==> src/rtl/mem_stage_ctrl.sv <==
// MEM-stage controller: data-memory req/ack sequencing with timeout, pipeline
// freeze, and branch/jump redirect with younger-stage flushes.
module mem_stage_ctrl #(
  parameter int TIMEOUT = 16,
  parameter int CNT_W   = 32
) (
  input  logic             clk,
  input  logic             rst,
  input  logic             ex_mem_mem_read,
  input  logic             ex_mem_mem_write,
  input  logic             ex_mem_branch,
  input  logic             ex_mem_jump,
  input  logic             ex_mem_alu_zero,
  input  logic [31:0]      ex_mem_branch_addr,
  input  logic [31:0]      ex_mem_jump_addr,
  output logic             dmem_req,
  output logic             dmem_we,
  input  logic             dmem_ack,
  output logic             stall,
  output logic             pc_src,
  output logic [31:0]      pc_target,
  output logic             if_flush,
  output logic             id_flush,
  output logic             ex_flush,
  output logic             mem_err,
  output logic [CNT_W-1:0] stall_cycles
);

  typedef enum logic {IDLE, ACCESS} state_t;

  localparam logic [7:0] LAST_WAIT = 8'(TIMEOUT - 1);

  state_t             state_q, state_d;
  logic [7:0]         wait_cnt_q, wait_cnt_d;
  logic               mem_err_q, mem_err_d;
  logic [CNT_W-1:0]   stall_cycles_q, stall_cycles_d;

  logic memop;
  logic req_raw;
  logic timeout_hit;
  logic done;
  logic stall_raw;
  logic take;
  logic [31:0] target_raw;

  assign memop       = ex_mem_mem_read | ex_mem_mem_write;
  assign req_raw     = (state_q == IDLE && memop) || (state_q == ACCESS);
  assign timeout_hit = (state_q == ACCESS) && (wait_cnt_q == LAST_WAIT);
  assign done        = dmem_ack | timeout_hit;
  assign stall_raw   = req_raw & ~done;
  assign take        = ex_mem_jump | (ex_mem_branch & ex_mem_alu_zero);
  assign target_raw  = ex_mem_jump ? ex_mem_jump_addr : ex_mem_branch_addr;

  // Every output is held low while reset is asserted, including a pending request.
  always_comb begin
    dmem_req     = 1'b0;
    dmem_we      = 1'b0;
    stall        = 1'b0;
    pc_src       = 1'b0;
    pc_target    = '0;
    mem_err      = 1'b0;
    stall_cycles = '0;
    if (!rst) begin
      dmem_req     = req_raw;
      dmem_we      = ex_mem_mem_write;
      stall        = stall_raw;
      pc_src       = take & ~stall_raw;
      pc_target    = target_raw;
      mem_err      = mem_err_q;
      stall_cycles = stall_cycles_q;
    end
  end

  assign if_flush = pc_src;
  assign id_flush = pc_src;
  assign ex_flush = pc_src;

  always_comb begin
    state_d        = state_q;
    wait_cnt_d     = wait_cnt_q;
    mem_err_d      = mem_err_q;
    stall_cycles_d = stall_cycles_q;
    unique case (state_q)
      IDLE: begin
        if (memop && !dmem_ack) begin
          state_d    = ACCESS;
          wait_cnt_d = 8'd1;
        end
      end
      ACCESS: begin
        if (dmem_ack) begin
          state_d    = IDLE;
          wait_cnt_d = 8'd0;
        end else if (timeout_hit) begin
          // Abandon the access; the instruction leaves MEM without retry.
          state_d    = IDLE;
          wait_cnt_d = 8'd0;
          mem_err_d  = 1'b1;
        end else begin
          wait_cnt_d = wait_cnt_q + 8'd1;
        end
      end
      default: state_d = IDLE;
    endcase
    if (stall_raw && !(&stall_cycles_q))
      stall_cycles_d = stall_cycles_q + 1'b1;
  end

  always_ff @(posedge clk) begin
    if (rst) begin
      state_q        <= IDLE;
      wait_cnt_q     <= 8'd0;
      mem_err_q      <= 1'b0;
      stall_cycles_q <= '0;
    end else begin
      state_q        <= state_d;
      wait_cnt_q     <= wait_cnt_d;
      mem_err_q      <= mem_err_d;
      stall_cycles_q <= stall_cycles_d;
    end
  end

endmodule

==> config.mk <==
export PLATFORM = asap7
export DESIGN_NAME = mem_stage_ctrl
export DESIGN_NICKNAME = d
export VERILOG_FILES = /design/src/rtl/mem_stage_ctrl.sv
export SDC_FILE = /design/constraint.sdc
export NUM_CORES = 1
export LEC_CHECK = 0
export ABC_AREA = 1
export BUFFER_PORTS_ARGS = -buffer_cell BUFx2_ASAP7_75t_R
export CAP_MARGIN = 40
export CORE_AREA = 2 2 12.9 13.1
export CORNER = WC
export DETAILED_ROUTE_END_ITERATION = 10
export DIE_AREA = 0 0 14.9 15.1
export GPL_TIMING_DRIVEN = 1
export PLACE_DENSITY = 0.75
export SLEW_MARGIN = 25
export SYNTH_ARGS = -nofsm -noshare
export SYNTH_HDL_FRONTEND = slang
export SYNTH_SLANG_ARGS = --single-unit
==> constraint.sdc <==
# times in ps, capacitances in fF
create_clock -name clk -period 487 [get_ports clk]
set_input_delay 146.1 -clock clk [delete_from_list [all_inputs] [get_ports clk]]
set_output_delay 146.1 -clock clk [all_outputs]
set_load 1 [all_outputs]
* Word-level counts from Yosys, hierarchy flattened *
Cells that the tools add are included.

word-level totals
  memory bits (read-only) = 0
  logic and storage cells = 43
  output and inout bits = 72
  bits of input ports = 72
  memories kept = 0
  bits in registers = 42
  bits in writable memories = 0
  bits in latches = 0

cells by class
  bitwise gates (word level) = 10
  equality and inequality tests = 2
  $lt $le $gt $ge = 0
  divide/modulo/power cells = 0
  multiply operators = 0
  add/sub/neg operators = 2
  shift operators = 0
  multiplexer cells = 16
  reductions and logical operators = 9

operators by type and width
  operator                                       number
  two-way mux 32 bit                             3
  adder 32 x 1 -> 32 bit, second input constant  1
  AND reduction 32 bit                           1
  two-way mux 8 bit                              3
  case mux 8 bit (2 select lines)                1
  adder 8 x 1 -> 8 bit, second input constant    1
  == test 8 x 4 -> 1 bit, second input constant  1
  two-way mux 1 bit                              8
  logical AND 1 bit                              4
  NOT 1 bit                                      4
  bitwise AND 1 bit                              3
  OR 1 bit                                       3
  AND reduction 3 bit                            1
  zero test 1 bit                                2
  != test 2 x 1 -> 1 bit, second input constant  1
  case mux 1 bit (2 select lines)                1
  logical OR 1 bit                               1

* Logic depth before layout (Yosys ltp) *
Gate-level depths: netlist of the first run.

  depth after elaboration = 8
  gate-level depth with buffers = 10
  gate-level depth less buffers = 10

* Worst setup path after synthesis of the first run *
No wires, ideal clock.

  path kind = input to output
  start = in rst
  end = out pc_target[28]
  data arrival time = 372.4 ps
  data required time = 340.9 ps
  setup slack = -31.5 ps
  stages = 5
  path buffers = 2
  path through = BUFx2 -> INVx1 -> BUFx2 -> OA21x2 -> OA21x2

on the way
  longest elaborated chain between the ends = 1

ends and longest elaborated chain
  what                RTL line  source
  from (decl)         8         input logic rst,
  two-way mux 32 bit  63        if (!rst) begin
  to (decl)           21        output logic [31:0] pc_target,

Every way passes these cells.

* Worst setup path in the final report of the first run *
  start = reg wait_cnt_q[4]
  end = out ex_flush

on the way
  longest elaborated chain between the ends = 8

ends and longest elaborated chain
  what                    RTL line  source
  from (decl)             34        logic [7:0] wait_cnt_q, wait_cnt_d;
  from (signal assigned)  117       wait_cnt_q <= wait_cnt_d;
  == test 8 x 4 -> 1 bit  48        assign timeout_hit = (state_q == ACCESS) && (wait_cnt_q == LAST_WAIT);
  logical AND 1 bit       48
  OR 1 bit                49        assign done = dmem_ack | timeout_hit;
  NOT 1 bit               50        assign stall_raw = req_raw & ~done;
  bitwise AND 1 bit       50
  NOT 1 bit               67        pc_src = take & ~stall_raw;
  bitwise AND 1 bit       67
  two-way mux 1 bit       63
  to (decl)               24        output logic ex_flush,

Every way passes these cells.

==> results by group, run 1 <==
Yosys
  – FF+latch count, synth: 42
  – Fraction of registers with async set/reset: 0%
  – Distinct cells, synth: 26
  – Post-Syn Nets: about 530
  – Synth area leaders: DFFHQNx1, NOR2x1, OA21x2
  – Mapped cell area: 51.99 um2
  – Post-Syn Instances: 462
  – Syn. warnings: 1
  – Synth area leader: DFFHQNx1
  – Syn avg cell area: between 0.1 and 0.15 um2
  – Top FF cell, synth: DFFHQNx1
  – Seq/Total Area, Yosys: 23.56%
  – Post-synth top area share: 23.56%

Run status
  – Failing checks: setup timing
  – Status: complete, but fails checks

Pwr
  – Fraction of power spent switching nets: approximately 28%
  – Clock power frac: roughly 28%
  – Pint: 129.9 uW
  – Register share of total power: 45.1%
  – LEAKAGE: 0.8630 uW
  – NetSw: 50.34 uW
  – PwrDens: 2698 mW/mm2
  – Worst VDD drop: 1.342 mV
  – Combinational group share of total power: 26.5%
  – Overall Power: 181.1 uW

Drt
  – First drt pass iteration count: 2
  – First-iteration detailed-routing DRC count: 71
  – Number of routed nets with antenna violations: 0
  – Vias: between 4000 and 5000
  – Vias per std cell: ~6.3
  – Routed length per instance: between 1.5 and 2 um
  – Drt total wl: 1374 um
  – Residual DRC count: 0

Cells and area
  – Non-filler instance count after layout: 705
  – ANT cells: 0
  – Post-layout nets: 696
  – Layout area overhead: 29.11%
  – Share of layout cells above drive strength 1: between 40% and 50%

Die
  – Die height: 15.10 um
  – IO Pins: 144
  – Initial core utilization: between 40% and 50%
  – Die Area: 225.0 um2
  – Row cnt: 40
  – Core area: 116.6 um2
  – Die X: about 15 um

Clock network
  – H-tree level count: 2
  – CTS tree: done
  – Worst-path clk slew: 40 ps
  – CTS buffer count: 5
  – Root buffer cell: BUFx4
  – Clock sinks: 42
  – Max Root-Sink Buffers: 2
  – Hold-fix buffers, CTS: 0
  – Worst-Skew Late Latency: 83 ps

Global route
  – Total track usage: 7.221%
  – Vias in the first global route: between 4000 and 5000
  – Largest net degree at the start of global routing: 35
  – First-pass GRT wire length: ~2200 um
  – Total global routing overflow: 0

Worst hold path
  – Hold Path Stages: 1
  – Beginning of the worst hold path: stall_cycles_q[31]
  – Hold Path Class: flop to flop

Timing
  – Final Cycle Share: 108.5%
  – Final WS setup: -41.46 ps
  – Final count of pins violating max slew: 0
  – RSZ-0062 raised after global routing: yes
  – Clock Skew: 6.151 ps
  – Final hold violations: 0
  – Max_slew headroom: 38.55%
  – Crit path time final: 528.5 ps
  – Worst-Margin Slew: 196.6 ps
  – Fmax: 1892 MHz
  – Final setup fails: 5

Setup path
  – CP arrival: 382 ps
  – Critical path startpoint: wait_cnt_q[4]
  – Reg-to-Reg Start: stall_cycles_q[8]
  – CP endpoint kind: output pin
  – Req. time, crit path: 341 ps
  – Crit-path max FO: 4
  – Kind of critical path: flop to output pin
  – Critical Path Source Type: flop
  – Worst Reg-to-Reg Cells: 9

Placement
  – Post-Place Cells: 687
  – GP Congestion: 0.5275
  – Post-place setup slack: -15.64 ps
  – Final HPWL DP: approximately 1100 um
  – Number of port buffers: 143

Job
  – Max cap viols: 0
-- per-stage QoR --
stage / util (%) / hold WS, ps / area [um2] / TNS [ps]
2_1_floorplan: - / 84.42 / 52.14 / -9.419
3_3_place_gp: 56.10 / 88.73 / 65.44 / -67.00
3_5_place_dp: 56.10 / 89.74 / 65.44 / -125.3
4_1_cts: 57.43 / 90.11 / 66.98 / -177.1
5_1_grt: 57.55 / 91.12 / 67.13 / -257.9
6_report: 57.55 / 89.43 / 67.13 / -181.6
-- power by group through the flow --
stage               sequential (uW)  clock, uW  combinational (uW)
finish                         81.7       51.3                48.0
global placement               85.3          0                47.1
CTS                            81.7       51.9                48.3
global route                   81.7       54.0                50.4
floorplan                      85.4          0                29.7
detailed placement             85.3          0                47.6
-- synthesized netlist by cell type, types with 9 or more instances --
library cell,count
NAND2x1,41
INVx1,49
NAND3x1,9
AO21x1,11
AND3x1,13
OA21x2,65
DFFHQNx1,42
NOR2x1,91
AOI21x1,36
AND2x2,15
BUFx2,26
OAI21x1,21
-- flip-flops by register name (all words and copies together) (netlist names) --
signal and cells:
wait_cnt_q 8, mem_err_q 1, stall_cycles_q 32, state_q 1
-- cell usage in the layout (no fill, tap or decap), types with 2 or more instances in the layout --
cell type	synthesis	layout
AO32x1	2	2
NOR2x1	91	91
XOR2x2	8	8
AOI21x1	36	36
BUFx3	3	6
BUFx4	0	5
OR3x1	3	3
NAND2x2	3	3
AND2x2	15	15
NOR3x1	3	3
NAND2x1	41	41
AOI211x1	2	2
DFFHQNx1	42	42
INVx1	49	47
AND3x1	13	13
NAND3x1	9	9
BUFx6f	2	9
AO21x1	11	11
BUFx2	26	172
OAI21x1	21	21
XNOR2x2	5	5
NOR2x2	8	8
OA21x2	65	65
-- layer usage --
metal,GRT usage (%),routed length [um],up-vias
M6,0,0,0
M3,13.31,594,251
M5,1.965,55,0
M1,-,-,1804
M2,16.98,591,2305
M7,0,0,-
M4,2.935,134,47
-- worst paths after layout --
check | slack (ps) | end
max | -41 | ex_flush
max reg2reg | 17 | stall_cycles_q[0]
min reg2reg | 89 | stall_cycles_q[31]
min | 89 | stall_cycles_q[31]
-- timing repair --
item | CTS | global route
resized for setup | 5 | 0
setup endpoints to repair | 9 | 6
pin swaps | 6 | 2
cloned | 0 | 0
setup buffers | 8 | 2
-- layout make-up --
class                           count  area (um2)
Clock buffer                        7      0.7873
Tap cell                           80       2.333
Multi-Input combinational cell    340       35.15
Inverter                           49       2.202
Sequential cell                    42       12.25
Fill cell                         645       49.51
Timing Repair Buffer              186       14.30
Clock inverter                      1      0.1021
-- logic make-up after synthesis --
logic type / after synthesis / share of synthesized area, %
AO/OA/AOI/OAI: 138 / 28.74
flip-flops: 42 / 23.56
AND/OR/NAND/NOR: 189 / 34.86
XOR/XNOR: 13 / 4.010
buffers and inverters: 80 / 8.833
-- worst max-delay path, cell delays in order (launching register included) --
cell and delay, ps:
DFFHQNx1 91, NAND2x1 33, NOR3x1 29, AOI21x1 27
NAND2x1 20, OA211x2 64, BUFx3 35
Power figures use the tool's default switching activity.
==> inputs of run 2 (changes only) <==
BUFFER_PORTS_ARGS = -buffer_cell BUFx3_ASAP7_75t_R   (was -buffer_cell BUFx2_ASAP7_75t_R)
==> run 2 against run 1 <==
  * The flow still finishes with violations (setup timing)
  * Critical path depth stayed put
  * Worst hold slack better by 2.0 ps
  * Critical endpoint is now pc_src
  * Global-route usage increased by 0.075 points
  * Cell count unchanged
  * Largest cell class unchanged
  * Die area unchanged
  * Cell area is 3.4% higher
==> results by group, run 2 (same netlist as run 1, synthesis figures left out) <==
Run status
  – Status: complete, but fails checks (unchanged)
  – Failing checks: setup timing (unchanged)

Cells and area
  – Most frequent cells in the layout: BUFx3, NOR2x1, OA21x2, INVx1, DFFHQNx1 (was BUFx2, NOR2x1, OA21x2, INVx1, DFFHQNx1)
  – Register area: 12.25 um2 (unchanged)
  – Largest register by flop count: stall_cycles_q (unchanged)
  – Leading cell type in the layout, fill and taps excluded: BUFx3 (was BUFx2)
  – Share of layout cells above drive strength 1: 48.48% (unchanged)
  – Layout area overhead: 33.46% (was 29.11%)
  – Finished Cell Area: 69.39 um2 (was 67.13 um2)
  – Biggest regs: stall_cycles_q: 32 flops, wait_cnt_q: 8 flops (unchanged)
  – ANT cells: 0 (unchanged)
  – Core Util, Final: 59.49% (was 57.55%)
  – Fillers: 671 (was 645)
  – Post-layout nets: 696 (unchanged)
  – Number of flip-flops in the largest register: 32 (unchanged)
  – Multi-input logic area: 35.15 um2 (unchanged)

Global route
  – Total global routing overflow: 0 (unchanged)
  – Global-route track usage on M3: 13.31% (unchanged)
  – GR peak layer: M2 (unchanged)
  – Largest net degree at the start of global routing: 35 (unchanged)
  – Total track usage: 7.297% (was 7.221%)
  – First-pass GRT wire length: 2181 um (was 2158 um)
  – M2 Use GR: 17.06% (was 16.98%)
  – Vias in the first global route: 4188 (was 4125)
  – M4 Use GR: 3.329% (was 2.935%)

Setup path
  – CP endpoint kind: output pin (unchanged)
  – CP bufs+invs: 1 (unchanged)
  – Reg-to-Reg Start: stall_cycles_q[1] (was stall_cycles_q[8])
  – Kind of critical path: flop to output pin (unchanged)
  – Critical path startpoint: wait_cnt_q[0] (was wait_cnt_q[4])
  – Critical path's top delay family: flip-flops (unchanged)
  – Worst-path cell chain: NOR2x1 -> AND2x2 -> AOI21x1 -> NAND2x1 -> OA211x2 -> BUFx3 (was NAND2x1 -> NOR3x1 -> AOI21x1 -> NAND2x1 -> OA211x2 -> BUFx3)
  – RR Endpoint: stall_cycles_q[27] (was stall_cycles_q[0])
  – Register-to-Register Setup Slack: 24 ps (was 17 ps)
  – Crit-path slowest cell: DFFHQNx1 (unchanged)
  – Slowest stage delay, CP: 93 ps (was 91 ps)
  – Req. time, crit path: 341 ps (about the same)
  – Crit-path max FO: 4 (unchanged)
  – Critical Path Source Type: flop (unchanged)
  – CP arrival: 387 ps (was 382 ps)
  – Worst Reg-to-Reg Cells: 10 (was 9)

Timing
  – Max_slew headroom: 37.75% (was 38.55%)
  – Worst-Margin Slew: 199.2 ps (was 196.6 ps)
  – Final Cycle Share: 109.5% (was 108.5%)
  – Final WS setup: -46.50 ps (was -41.46 ps)
  – RSZ-0062 raised after global routing: yes (unchanged)
  – Hold Slack: 91.41 ps (was 89.43 ps)
  – Final setup fails: 6 (was 5)
  – Clock Skew: 7.569 ps (was 6.151 ps)
  – Crit path time final: 533.5 ps (was 528.5 ps)
  – Final TNS setup: -234.1 ps (was -181.6 ps)
  – Fmax: 1874 MHz (was 1892 MHz)
  – Final hold violations: 0 (unchanged)
  – Final count of pins violating max slew: 0 (unchanged)

Clock network
  – Worst-Skew Late Latency: 85 ps (was 83 ps)
  – Root buffer cell: BUFx4 (unchanged)
  – Worst-path clk slew: 45 ps (was 40 ps)
  – Max Root-Sink Buffers: 2 (unchanged)
  – CTS buffer count: 5 (unchanged)
  – CTS tree: done (unchanged)
  – Clock sinks: 42 (unchanged)
  – Hold-fix buffers, CTS: 0 (unchanged)
  – H-tree level count: 2 (unchanged)

Placement
  – Final HPWL DP: 1159 um (was 1135 um)
  – GP Congestion: 0.5305 (was 0.5275)
  – Number of port buffers: 143 (unchanged)
  – Placed inst area: 67.27 um2 (was 65.44 um2)

Pwr
  – PwrDens: 2776 mW/mm2 (was 2698 mW/mm2)
  – Worst VDD drop: 1.599 mV (was 1.342 mV)
  – LEAKAGE: 0.9550 uW (was 0.8630 uW)
  – Overall Power: 192.6 uW (was 181.1 uW)

Drt
  – First drt pass iteration count: 3 (was 2)
  – Vias per std cell: 6.159 (was 6.251)
  – First-iteration detailed-routing DRC count: 76 (was 71)
  – Routed length per instance: 1.952 um (was 1.949 um)
  – Number of routed nets with antenna violations: 0 (unchanged)
  – Vias: 4342 (was 4407)
  – Drt total wl: 1376 um (was 1374 um)
  – Residual DRC count: 0 (unchanged)

Die
  – Row cnt: 40 (unchanged)
  – Initial core utilization: 44.57% (unchanged)
  – IO Pins: 144 (unchanged)
  – Die Area: 225.0 um2 (unchanged)
  – Die X: 14.90 um (unchanged)
  – Die height: 15.10 um (unchanged)
  – Core area: 116.6 um2 (unchanged)

Worst hold path
  – Hold Path Class: flop to flop (unchanged)
  – Hold Path Stages: 1 (unchanged)
  – Hold EP: stall_cycles_q[31] (unchanged)
  – Beginning of the worst hold path: stall_cycles_q[31] (unchanged)

Job
  – Max cap viols: 0 (unchanged)
## run 2: layout make-up
cell class,instances,area share (%)
inverter,49,3.173
clock inverter,1,0.4623
sequential,42,17.65
clock buffer,7,1.324
timing repair buffer,186,23.37
tap,80,3.362
multi-input combinational,340,50.66
## run 2: worst max path at each step
| stage | endpoint | slack (ps) | cells after the start |
|---|---|---|---|
| after floorplan | id_flush | -3 | 7 |
| after CTS | if_flush | -40 | 6 |
| final | pc_src | -46 | 6 |
| after global placement | id_flush | -8 | 7 |
| after global routing | pc_src | -64 | 6 |
| after detailed placement | wait_cnt_q[3] | -11 | 5 |
## run 2: timing repair
action                     4_1_cts  5_1_grt
gates resized for setup          0        4
pin swaps                        6        0
setup endpoints to repair        6       40
setup buffers                   10        1
## run 2: per-layer routing
metal / up-vias / part of all wire [%] / wire, um
M4: 46 / 11 / 151
M3: 243 / 43 / 593
M1: 1804 / - / -
M5: 0 / 3.8 / 52
M2: 2249 / 42 / 579
M7: - / 0 / 0
M6: 0 / 0 / 0
## run 2: worst register-to-register path, stage delays in order (launching register included)
cell	delay, ps
DFFHQNx1	114
NOR2x2	44
NAND2x2	42
NOR2x2	34
NAND2x1	43
NOR2x1	40
INVx1	35
NOR2x1	30
INVx1	20
OAI21x1	18
NOR2x1	23
## run 2: power breakdown
group	leakage (uW)	internal [uW]	switching [uW]	total, uW
sequential	0.106	80.7	0.815	81.7
clock	0.0186	29.3	29.3	58.6
combinational	0.830	29.5	22.1	52.4
## run 2: per-stage QoR
step	setup slack [ps]	cells
2_1_floorplan	-3.140	462
3_3_place_gp	-8.174	686
3_5_place_dp	-10.90	686
4_1_cts	-39.68	704
5_1_grt	-64.42	705
6_report	-46.50	705
